[src/rtl/mips_pkg.sv]
// Shared constants and FSM encoding for the instruction loader.
package mips_pkg;

   localparam int NB_DATA = 8;
   localparam int NB_32   = 32;
   localparam int NB_ADDR = 8;

   localparam logic [31:0] HALT_WORD = 32'hFFFF_FFFF;
   localparam logic [7:0]  ACK_BYTE  = 8'hA5;
   localparam logic [7:0]  NAK_BYTE  = 8'h5A;

   localparam logic [2:0] ST_IDLE    = 3'd0;
   localparam logic [2:0] ST_RECV    = 3'd1;
   localparam logic [2:0] ST_WRITE   = 3'd2;
   localparam logic [2:0] ST_SEND    = 3'd3;
   localparam logic [2:0] ST_WAIT_TX = 3'd4;

   typedef enum logic [2:0] {
      IDLE    = ST_IDLE,
      RECV    = ST_RECV,
      WRITE   = ST_WRITE,
      SEND    = ST_SEND,
      WAIT_TX = ST_WAIT_TX
   } state_t;

endpackage

[src/rtl/instr_loader_byte_packer.sv]
// Packs UART bytes little-endian into a word. word_next is the word as it
// will look once the byte being offered now is stored, so the caller can
// capture a complete word in the same cycle the last byte arrives.
module byte_packer #(
   parameter int NB_DATA = 8,
   parameter int NB_32   = 32
) (
   input  logic               clk,
   input  logic               rst_n,
   input  logic               clr,
   input  logic               load,
   input  logic [NB_DATA-1:0] data,
   output logic [NB_32-1:0]   word_next,
   output logic               word_ready
);

   localparam int N_SLOTS = NB_32 / NB_DATA;
   localparam int NB_CNT  = $clog2(N_SLOTS);

   logic [NB_CNT-1:0] byte_cnt;
   logic [NB_32-1:0]  word;

   // Merge the incoming byte into its slot.
   always_comb begin
      word_next = word;
      for (int i = 0; i < N_SLOTS; i++) begin
         if (load && (byte_cnt == NB_CNT'(i))) begin
            word_next[i*NB_DATA +: NB_DATA] = data;
         end
      end
   end

   assign word_ready = load && (byte_cnt == NB_CNT'(N_SLOTS - 1));

   // Slot counter wraps naturally after the last slot.
   always_ff @(posedge clk) begin
      if (!rst_n) begin
         byte_cnt <= '0;
         word     <= '0;
      end else if (clr) begin
         byte_cnt <= '0;
      end else if (load) begin
         byte_cnt <= byte_cnt + 1'b1;
         word     <= word_next;
      end
   end

endmodule

[src/rtl/instr_loader.sv]
// Loads a program from the UART into instruction memory, one word per four
// bytes, then reports ACK (HALT seen) or NAK (memory full) back to the host.
//
// state   | meaning
// --------+----------------------------------------------
// IDLE    | waiting for i_start, received bytes ignored
// RECV    | collecting bytes of the current word
// WRITE   | o_we cycle, decide halt / overflow / continue
// SEND    | status byte selected, tx strobe next cycle
// WAIT_TX | waiting for uart_tx to finish the status byte
module instr_loader #(
   parameter int          NB_DATA   = mips_pkg::NB_DATA,
   parameter int          NB_32     = mips_pkg::NB_32,
   parameter int          NB_ADDR   = mips_pkg::NB_ADDR,
   parameter logic [31:0] HALT_WORD = mips_pkg::HALT_WORD,
   parameter logic [7:0]  ACK_BYTE  = mips_pkg::ACK_BYTE,
   parameter logic [7:0]  NAK_BYTE  = mips_pkg::NAK_BYTE
) (
   input  logic               clk,
   input  logic               i_rst_n,
   input  logic               i_start,
   input  logic [NB_DATA-1:0] i_rx_data,
   input  logic               i_rx_done,
   input  logic               i_tx_done,
   output logic [NB_32-1:0]   o_instruction,
   output logic [NB_ADDR-1:0] o_instr_addr,
   output logic               o_we,
   output logic               o_tx_start,
   output logic [NB_DATA-1:0] o_tx_data,
   output logic               o_busy,
   output logic               o_done,
   output logic               o_error
);

   import mips_pkg::*;

   localparam logic [NB_ADDR-1:0] ADDR_LAST = '1;

   state_t               state, state_next;
   logic [NB_ADDR-1:0]   addr, addr_d;
   logic [NB_32-1:0]     instr_d, word_next;
   logic [NB_ADDR-1:0]   iaddr_d;
   logic [NB_DATA-1:0]   tx_data_d;
   logic                 err_d, done_d, tx_start_d, we_d, busy_d;
   logic                 start_ok, pk_load, word_ready, is_halt, is_last;

   assign start_ok = (state == IDLE) && i_start;
   assign is_halt  = (o_instruction == NB_32'(HALT_WORD));
   assign is_last  = (addr == ADDR_LAST);
   // A byte landing in WRITE belongs to the next word only if loading goes on.
   assign pk_load  = i_rx_done &&
                     ((state == RECV) || ((state == WRITE) && !is_halt && !is_last));

   byte_packer #(
      .NB_DATA (NB_DATA),
      .NB_32   (NB_32)
   ) u_packer (
      .clk        (clk),
      .rst_n      (i_rst_n),
      .clr        (start_ok),
      .load       (pk_load),
      .data       (i_rx_data),
      .word_next  (word_next),
      .word_ready (word_ready)
   );

   // Next state and next values of every registered output.
   always_comb begin
      state_next = state;
      addr_d     = addr;
      instr_d    = o_instruction;
      iaddr_d    = o_instr_addr;
      tx_data_d  = o_tx_data;
      err_d      = o_error;
      done_d     = 1'b0;
      tx_start_d = 1'b0;
      case (state)
         IDLE: begin
            if (i_start) begin
               state_next = RECV;
               addr_d     = '0;
               err_d      = 1'b0;
            end
         end
         RECV: begin
            if (word_ready) begin
               state_next = WRITE;
               instr_d    = word_next;
               iaddr_d    = addr;
            end
         end
         WRITE: begin
            if (is_halt) begin
               tx_data_d  = NB_DATA'(ACK_BYTE);
               state_next = SEND;
            end else if (is_last) begin
               err_d      = 1'b1;
               tx_data_d  = NB_DATA'(NAK_BYTE);
               state_next = SEND;
            end else begin
               addr_d     = addr + 1'b1;
               state_next = RECV;
            end
         end
         SEND: begin
            tx_start_d = 1'b1;
            state_next = WAIT_TX;
         end
         WAIT_TX: begin
            if (i_tx_done) begin
               state_next = IDLE;
               done_d     = (o_tx_data == NB_DATA'(ACK_BYTE));
            end
         end
         default: state_next = IDLE;
      endcase
      we_d   = (state_next == WRITE);
      busy_d = (state_next != IDLE);
   end

   // State and output registers.
   always_ff @(posedge clk) begin
      if (!i_rst_n) begin
         state         <= IDLE;
         addr          <= '0;
         o_instruction <= '0;
         o_instr_addr  <= '0;
         o_tx_data     <= '0;
         o_we          <= 1'b0;
         o_tx_start    <= 1'b0;
         o_busy        <= 1'b0;
         o_done        <= 1'b0;
         o_error       <= 1'b0;
      end else begin
         state         <= state_next;
         addr          <= addr_d;
         o_instruction <= instr_d;
         o_instr_addr  <= iaddr_d;
         o_tx_data     <= tx_data_d;
         o_we          <= we_d;
         o_tx_start    <= tx_start_d;
         o_busy        <= busy_d;
         o_done        <= done_d;
         o_error       <= err_d;
      end
   end

endmodule

[config.mk]
export PLATFORM = asap7
export DESIGN_NAME = instr_loader
export DESIGN_NICKNAME = d
export VERILOG_FILES = /design/src/rtl/mips_pkg.sv /design/src/rtl/instr_loader_byte_packer.sv /design/src/rtl/instr_loader.sv
export SDC_FILE = /design/constraint.sdc
export NUM_CORES = 1
export LEC_CHECK = 0
export BUFFER_PORTS_ARGS = -buffer_cell BUFx3_ASAP7_75t_R
export CORE_UTILIZATION = 56
export CORNER = TC
export DETAILED_ROUTE_END_ITERATION = 10
export PLACE_DENSITY_LB_ADDON = 0.08
export REMOVE_ABC_BUFFERS = 1
export SLEW_MARGIN = 20
export SYNTH_ARGS = -nofsm -noshare
export SYNTH_HDL_FRONTEND = slang
export SYNTH_SLANG_ARGS = --single-unit
[constraint.sdc]
# times in ps, capacitances in fF
create_clock -name clk -period 475 [get_ports clk]
set_clock_uncertainty 10 [all_clocks]
set_input_delay 23.75 -clock clk [delete_from_list [all_inputs] [get_ports clk]]
set_output_delay 23.75 -clock clk [all_outputs]
set_load 5 [all_outputs]
==> summary.md, run 1 <==
| Metric | Value |
|---|---|
| WL/cell | 1.77 µm |
| Max Buffers Root-to-Sink | 2 |
| Num CTS Buffers | 9 |
| Post-cts resize count | 0 |
| Yosys reg bits | 84 |
| Worst-path clk slew | 44 ps |
| Worst Path Required | 519 ps |
| CTS tree | done |
| Final WL | 949 µm |
| DR vias | 3523 |
| # rows | 35 |
| Cell Area, Synth | 50.9 µm² |
| Hold Vio Cnt, Final | 0 |
| Arrival @ worst endpoint | 426 ps |
| Setup violators final | 0 |
| Pwr dens | 6030 nW/µm² |
| Post-synth top area cell | DFFHQNx1 |
| Top cells by area, synth | DFFHQNx1 48%, OA211x2 10%, NAND2x1 6.0%, INVx1 5.4%, AO21x1 4.8% |
| Die area | 133 µm² |
| Synth Area per Inst | 0.131 µm² |
| Pwr Total | 362 µW |
| Worst setup SP type | flop |
| CTS Sinks | 84 |
| Logic pwr share | 5.8% |
| Reg power frac | 58.6% |
| RSZ-0062 raised after global routing | no |
| Port Buffers | 65 |
| Root Driver | BUFx2 |
| Slew margin rel. | 57.9% |
| Die height | 11.5 µm |
| Max-slew violation count | 0 |
| Place WS | 102 ps |
| CTS H-Tree Depth | 3 |
| Fill cells | 497 |
| Worst skew pair latency | 69 ps |
| DRC viols | 0 |
| Share of cells above drive strength 1 | 40.0% |
| Most frequent cell after synthesis | DFFHQNx1 |
| Core box area | 89.8 µm² |
| Synth Instances | 388 |
| Worst Setup Path Type | flop to flop |
| Area share of the leading cell type in the synthesized netlist | 48.1% |
| Power share of the clock group | 35.6% |
| Crit-path slowest cell | AO21x1 |
| Final period demand of the worst path | 382 ps |
| Delay of the slowest critical-path stage | 77 ps |
| Net Sw Power | 83.9 µW |
| Max_cap viols | 0 |
| Most instantiated cells after synthesis | 84 x DFFHQNx1, 63 x INVx1, 45 x OA211x2 |
| Sw Share | 23.2% |
| FMAX | 2620 MHz |
| Post-DP HPWL | 639 µm |
| Worst min path class | primary input to flop |
| Register area share after synthesis | 48.1% |
| Vias in the first global route | 3303 |
| Status | finished clean |
| Ys Warns | 1 |
| Nets | 473 |
| DRT iter0 DRCs | 89 |
| Top FF cell, synth | DFFHQNx1 |
| Least-Margin Pin Slew | 135 ps |
| GP Congestion | 0.527 |
| Post-route ant nets | 0 |
| Worst setup EP type | flop |
| Post-synth cell types | 24 |
| Global-route wire length before repair | 1540 µm |
| P&R area growth vs syn | 17.8% |
| Total GRT Usage | 8.95% |
| Total grt overflow | 0 |
| Die X | 11.5 µm |
| Setup ws final | 93.5 ps |
| Router iterations before antenna repair | 2 |
| Leak pwr | 61.4 nW |
| Internal cell power | 278 µW |
| Async set-reset flop share out of synthesis | 0% |
| I/O pins | 66 |
| Largest net degree at the start of global routing | 54 |
| Maximum vdd drop | 0.00183 V |
| Initial Util | 56.7% |
| Period Utilization, post-route | 80.3% |
| Setup TNS | 0 ps |
| Worst path cell trace | OR4x1 > OR5x1 > OR3x1 > OAI21x1 > AO21x1 > OA211x2 |
| Diode count | 0 |
| Via/cell ratio | 6.59 |
| Crit Path Max Fanout | 16 |
==> cells by family (layout without fill, tap and decap cells) <==
kind of cell | after synthesis | count (layout) | share of synthesized area, %
AO/OA/AOI/OAI | 110 | 110 | 23.2
AND/OR/NAND/NOR | 98 | 98 | 17.5
buffers and inverters | 92 | 169 | 9.93
flip-flops | 84 | 84 | 48.1
XOR/XNOR | 4 | 4 | 1.26
==> per-stage QoR <==
step / area [µm²] / utilization (%) / hold slack (ps) / std cells
6_report: 60.0 / 66.8 / 4.02 / 535
3_3_place_gp: 56.7 / 63.1 / 34.3 / 497
3_5_place_dp: 56.7 / 63.1 / 35.1 / 497
2_1_floorplan: 48.6 / - / 16.8 / 359
4_1_cts: 59.9 / 66.7 / 0.0486 / 534
5_1_grt: 60.0 / 66.8 / 1.62 / 535
==> area by class of cell <==
cell class,instances,area [µm²],share of cell area [%]
flip-flops and latches,84,24.5,40.8
multi-input cells,212,21.4,35.7
repair buffers,90,7.61,12.7
inverters,63,2.76,4.59
well taps,70,2.04,3.40
clock buffers,14,1.56,2.60
clock inverters,2,0.146,0.243
==> timing repair <==
| action | CTS | global route |
|---|---|---|
| hold endpoints to repair | 34 | 1 |
| hold buffers | 21 | 1 |
| setup buffers | 0 | 0 |
==> worst max-delay path: cells and delay by family (launching register included) <==
family | cells | cell delay [ps]
flip-flops | 1 | 65
AND/OR/NAND/NOR | 3 | 130
AO/OA/AOI/OAI | 3 | 157
==> worst paths after layout <==
kind,from,to,slack [ps],cells past startpoint
setup reg to reg,o_instruction[9],u_packer.word[13],93,6
setup / recovery,o_instruction[9],u_packer.word[13],93,6
hold reg to reg,u_packer.word[6],o_instruction[6],37,1
hold / removal,i_rst_n,o_tx_data[5],4,2
==> cells in the final DEF (no fill, tap or decap), drive strengths merged <==
cell and instances:
OR4 7, BUF 104, NOR2 6, OR2 6, AOI21 21, OR3 17, OA21 12, OAI21 4
AO21 28, INV 65, XOR2 1, AND5 1, XNOR2 3, AND4 4, OR5 2, AND2 12
AND3 7, DFFHQN 84, NAND2 35, NOR3 1, OA211 45
==> sequential cells by signal (all words and copies together), names as in the netlist <==
register / count
o_we: 1
o_done: 1
state: 3
o_tx_start: 1
o_busy: 1
u_packer.word: 24
u_packer.byte_cnt: 2
o_instr_addr: 8
o_tx_data: 2
o_instruction: 32
o_error: 1
addr: 8
==> metal layers <==
layer / part of all wire, % / routed length (µm) / track usage [%]
M7: 0 / 0 / 0
M2: 42 / 403 / 21.9
M6: 0 / 0 / 0
M3: 44 / 421 / 16.1
M4: 11 / 100 / 3.32
M5: 2.6 / 25 / 2.73
==> power by group through the flow <==
stage | registers [mW] | clock network [mW] | logic [mW]
floorplan | 0.222 | 0 | 0.0106
global placement | 0.222 | 0 | 0.0178
detailed placement | 0.222 | 0 | 0.0179
CTS | 0.212 | 0.129 | 0.0208
global route | 0.212 | 0.136 | 0.0220
finish | 0.212 | 0.129 | 0.0209
Power figures use the tool's default switching activity.
==> run 2, diff against run 1 <==
Settings changed: ABC_AREA set to 1, CORE_UTILIZATION 56 to 53.
Clock period 475 ps to 330 ps, I/O delays scaled along.
==> summary.md, run 2 <==
| Metric | Value |
|---|---|
| Status | finished clean |
| Worst-path clk slew | 25 ps |
| Die area | 185 µm² |
| Design area | 79.5 µm² |
| DRC viols | 0 |
| CP most frequent cell | AOI21x1 |
| Worst Setup SP | state[2] |
| Period Utilization, post-route | 93.1% |
| Yosys reg bits | 92 |
| Cell family with most CP delay | simple AND/OR/NAND/NOR gates |
| Dpl cell area | 77.7 µm² |
| Vias in the first global route | 4348 |
| Worst Setup Path Type | flop to flop |
| Arrival @ worst endpoint | 349 ps |
| Share of cells above drive strength 1 | 30.1% |
| Ys Warns | 1 |
| Max_cap viols | 0 |
| Num CTS Buffers | 9 |
| Least-Margin Pin Slew | 106 ps |
| Most frequent cell after synthesis | DFFHQNx1 |
| Power share of the clock group | 29.2% |
| Total GRT Usage | 8.67% |
| CTS H-Tree Depth | 3 |
| Reg power frac | 61.0% |
| Worst Path Required | 371 ps |
| Nets | 623 |
| P&R area growth vs syn | 11.2% |
| Hold Path Origin | i_tx_done |
| Worst skew pair latency | 64 ps |
| Die X | 13.6 µm |
| Leak pwr | 77.5 nW |
| Top FF cell, synth | DFFHQNx1 |
| Port Buffers | 65 |
| Diode count | 0 |
| Core box area | 131 µm² |
| Synth Instances | 543 |
| Biggest regs | o_instruction (32), u_packer.word (32) |
| Post-synthesis adder-cell area fraction | 0% |
| CTS tree | done |
| Crit-path slowest cell | DFFHQNx1 |
| Commonest non-fill, non-tap cell in the layout | DFFHQNx1 |
| I/O pins | 66 |
| Top cells by area, synth | DFFHQNx1 38%, NAND3x1 7.6%, AOI21x1 7.5%, NOR2x1 7.3%, NAND2x2 6.1% |
| Net Sw Power | 138 µW |
| RSZ-0062 raised after global routing | no |
| Max-slew violation count | 0 |
| Worst path cell trace | NAND2x2 > NOR2x2 > INVx4 > AOI21x1 > OAI21x1 > AOI21x1 > BUFx3 > NAND3x1 > NAND2x2 > AOI21x1 |
| Largest net degree at the start of global routing | 42 |
| Buffer and inverter count on the worst path | 2 |
| Final period demand of the worst path | 307 ps |
| Max Buffers Root-to-Sink | 2 |
| # rows | 42 |
| Setup violators final | 0 |
| Delay of the slowest critical-path stage | 73 ps |
| Worst setup EP type | flop |
| Post-synth cell types | 32 |
| Most instantiated cells after synthesis | 92 x DFFHQNx1, 75 x INVx1, 60 x NOR2x1 |
| Logic pwr share | 9.8% |
| Post-DP HPWL | 901 µm |
| Post-synth top area cell | DFFHQNx1 |
| Internal cell power | 409 µW |
| Register area share after synthesis | 37.5% |
| Post-route ant nets | 0 |
| Cell Area, Synth | 71.5 µm² |
| Post-synthesis xor/xnor area fraction | 0.673% |
| GP Congestion | 0.531 |
| DR vias | 4462 |
| Area share of the leading cell type in the synthesized netlist | 37.5% |
| Router iterations before antenna repair | 2 |
| Sw Share | 25.3% |
| DRT iter0 DRCs | 44 |
| Slew margin rel. | 67.0% |
| Async set-reset flop share out of synthesis | 0% |
| Compound-Gate Fraction of Synth Area | 21.5% |
| Via/cell ratio | 6.42 |
| FF-to-FF Start | state[2] |
| Final WL | 1220 µm |
| FMAX | 3250 MHz |
| Die height | 13.6 µm |
| Crit Path Max Fanout | 11 |
| Largest family of logic cells by synthesized area | simple AND/OR/NAND/NOR gates |
| Post-CTS Setup Repair Bufs | 0 |
| Maximum vdd drop | 0.00250 V |
| Worst min path class | primary input to flop |
| Worst setup SP type | flop |
| Simple-Gate Fraction of Synth Area | 29.7% |
| Initial Util | 54.6% |
| WL/cell | 1.76 µm |
| Global-route wire length before repair | 2020 µm |
| Setup TNS | 0 ps |
| Total grt overflow | 0 |
| CTS Sinks | 92 |
| Synth Area per Inst | 0.132 µm² |
| Hold Vio Cnt, Final | 0 |
| Hold Slack | 2.07 ps |
| Pwr dens | 6880 nW/µm² |
| Root Driver | BUFx4 |
| Most frequent cells in the layout | 92 x DFFHQNx1, 77 x BUFx3, 74 x INVx1, 60 x NOR2x1, 46 x AOI21x1 |
## run 2: cell types whose count changed after synthesis, sizes merged, moves of 7 or more
cell / before / now
NOR2: 6 / 67
OA211: 45 / 1
NAND3: 0 / 34
OAI21: 4 / 36
AOI21: 21 / 46
NAND2: 35 / 58
INV: 63 / 83
OR3: 17 / 3
AO21: 28 / 40
DFFHQN: 84 / 92
OA21: 12 / 19
## run 2: final timing paths
| kind | end | slack [ps] | cells after the start |
|---|---|---|---|
| max reg2reg | o_instruction[27] | 23 | 10 |
| max | o_instruction[27] | 23 | 10 |
| min | state[2] | 2 | 5 |
| min reg2reg | addr[7] | 44 | 1 |
## run 2: cell type report
cell class / instances / area [µm²]
well taps: 84 / 2.45
fillers: 678 / 51.5
repair buffers: 91 / 8.18
inverters: 83 / 3.81
flip-flops and latches: 92 / 26.8
multi-input cells: 333 / 37.1
clock buffers: 12 / 1.18
## run 2: worst min-delay path: cells and delay by family
family	cells	cell delay [ps]
simple gates	1	20
compound gates	1	21
buf+inv	3	35
## run 2: metal layers
layer	vias up	track usage, %	routed length [µm]
M6	0	0	0
M4	43	2.38	79
M1	1850	-	-
M3	154	18.0	621
M2	2415	18.7	478
M7	-	0	0
M5	0	3.22	42
## run 2: power groups by stage
stage	Clock (mW)	Sequential, mW	Combinational (mW)
after floorplan	0	0.348	0.0381
after global placement	0	0.348	0.0518
after detailed placement	0	0.348	0.0520
after CTS	0.165	0.334	0.0536
after global routing	0.174	0.334	0.0561
final	0.160	0.334	0.0534
## run 2: stage by stage
stage          worst slack [ps]  std cells  total power, mW  util, %
2_1_floorplan              -191        508            0.386        -
3_3_place_gp               29.5        674            0.400     59.3
3_5_place_dp               27.4        674            0.400     59.3
4_1_cts                    26.7        694            0.552     60.6
5_1_grt                    11.8        695            0.564     60.7
6_report                   22.7        695            0.547     60.7
## run 2: cells by family after synthesis
| family | Yosys count |
|---|---|
| simple gates | 187 |
| xor+xnor | 3 |
| buf+inv | 118 |
| flops | 92 |
| compound gates | 143 |
## run 2: what timing repair did
action                                 in CTS  in global routing
resized for setup                           0                  0
endpoints found under the hold margin      21                  3
hold buffers                                8                  1
==> run 3, diff against run 2 <==
Settings changed: CORE_ASPECT_RATIO set to 1.25.
==> summary.md, run 3 (synthesis gave the netlist of run 2 again) <==
| Metric | Value |
|---|---|
| Status | finished clean |
| Core box area | 131 µm² |
| Post-route ant nets | 0 |
| DR vias | 4384 |
| Root Driver | BUFx4 |
| Slew margin rel. | 67.2% |
| Die X | 12.4 µm |
| Design area | 80.1 µm² |
| Pwr Total | 599 µW |
| R2R setup slack | 20 ps |
| Num CTS Buffers | 9 |
| Max Buffers Root-to-Sink | 2 |
| Power share of the clock group | 35.5% |
| Port Buffers | 65 |
| Crit-path slowest cell | DFFHQNx1 |
| I/O pins | 66 |
| Hold-fix buffers, CTS | 8 |
| Hold Path Origin | i_rst_n |
| CP most frequent cell | OA21x2 |
| Final period demand of the worst path | 310 ps |
| Reg power frac | 55.7% |
| Worst Setup Path Type | flop to flop |
| Final WL | 1270 µm |
| Largest net degree at the start of global routing | 42 |
| CTS tree | done |
| Internal cell power | 448 µW |
| Dpl cell area | 77.6 µm² |
| Final Core Density | 61.2% |
| Nets | 617 |
| Post-cts resize count | 0 |
| RSZ-0062 raised after global routing | no |
| Most frequent cells in the layout | 92 x DFFHQNx1, 74 x INVx1, 71 x BUFx3, 60 x NOR2x1, 46 x AOI21x1 |
| Die height | 15.0 µm |
| Hold Vio Cnt, Final | 0 |
| Via/cell ratio | 6.24 |
| Hold path cells | 4 |
| CTS H-Tree Depth | 3 |
| Commonest non-fill, non-tap cell in the layout | DFFHQNx1 |
| Non-Filler Instances | 703 |
| Delay of the slowest critical-path stage | 70 ps |
| FF-to-FF Start | state[0] |
| FMAX | 3220 MHz |
| Dpl cells | 678 |
| Global-route wire length before repair | 2060 µm |
| CTS Sinks | 92 |
| Worst min path class | primary input to flop |
| Sw Share | 25.2% |
| Period Utilization, post-route | 94.0% |
| WHS Endpoint | o_instr_addr[1] |
| Worst setup EP type | flop |
| Net Sw Power | 151 µW |
| Worst-path clk slew | 28 ps |
| Initial Util | 54.7% |
| Reg2reg end | o_instr_addr[2] |
| Worst R2R Path Depth | 6 |
| Post-DP HPWL | 895 µm |
| Pwr dens | 7480 nW/µm² |
| Biggest regs | o_instruction (32), u_packer.word (32) |
| # rows | 47 |
| WL/cell | 1.80 µm |
| Worst Path Required | 374 ps |
| Total grt overflow | 0 |
| Max-slew violation count | 0 |
| Total GRT Usage | 8.62% |
| GP Congestion | 0.531 |
| Maximum vdd drop | 0.00332 V |
| Die area | 186 µm² |
| Router iterations before antenna repair | 3 |
| Setup TNS | 0 ps |
| Crit Path Max Fanout | 41 |
| Max_cap viols | 0 |
| Worst setup SP type | flop |
| Arrival @ worst endpoint | 354 ps |
| Post-CTS Setup Repair Bufs | 0 |
| Vias in the first global route | 4274 |
| Share of cells above drive strength 1 | 29.9% |
| Setup violators final | 0 |
| DRC viols | 0 |
| DRT iter0 DRCs | 88 |
| Worst path cell trace | INVx1 > AND3x1 > AND4x1 > BUFx10 > OA21x2 > OA21x2 |
| Diode count | 0 |
| Logic pwr share | 8.8% |
| Least-Margin Pin Slew | 105 ps |
| P&R area growth vs syn | 12.0% |
| Worst skew pair latency | 65 ps |
| Leak pwr | 78.0 nW |
==> run 3: cell types whose count changed in the layout (fill, tap and decap cells not counted), sizes merged <==
cell | previous run | this run
BUF | 103 | 99
INV | 83 | 85
==> run 3: per-layer routing <==
| layer | vias to the layer above | GRT usage (%) | routed length, µm |
|---|---|---|---|
| M7 | - | 0 | 0 |
| M2 | 2364 | 18.0 | 476 |
| M4 | 45 | 2.33 | 72 |
| M1 | 1842 | - | - |
| M5 | 0 | 2.57 | 36 |
| M6 | 0 | 0 | 0 |
| M3 | 133 | 18.8 | 681 |
==> run 3: critical path, delay by kind of cell (launching register included) <==
kind                   cells  cell delay [ps]
AO/OA/AOI/OAI              2               56
buffers and inverters      2               64
flip-flops                 1               70
AND/OR/NAND/NOR            2               85
==> run 3: worst max-delay path by stage <==
stage,from,endpoint,slack [ps],cells past startpoint
after floorplan,u_packer.byte_cnt[0],o_busy,-191,5
after global placement,state[0],o_busy,25,6
after detailed placement,state[0],o_busy,23,6
after global routing,state[2],o_instruction[27],10,10
final,state[0],o_instr_addr[2],20,6
after CTS,state[2],o_instruction[23],25,10
==> run 3: cell type report <==
type / instances / area (µm²)
clock buffers: 14 / 1.78
multi-input cells: 333 / 37.1
well taps: 94 / 2.74
repair buffers: 85 / 7.77
clock inverters: 2 / 0.146
flip-flops and latches: 92 / 26.8
fillers: 742 / 50.7
inverters: 83 / 3.81
==> run 3: power groups by stage <==
stage / Clock (mW) / Sequential [mW] / Combinational (mW)
after global routing: 0.225 / 0.334 / 0.0553
after global placement: 0 / 0.348 / 0.0511
after CTS: 0.216 / 0.334 / 0.0530
after floorplan: 0 / 0.348 / 0.0381
final: 0.213 / 0.334 / 0.0528
after detailed placement: 0 / 0.348 / 0.0513
==> run 3: stage by stage <==
step                worst slack, ps  hold WS, ps
global placement               25.4         34.1
global route                   9.68        0.383
floorplan                      -191         13.5
detailed placement             22.9         34.8
finish                         19.8         1.14
CTS                            24.6        0.350
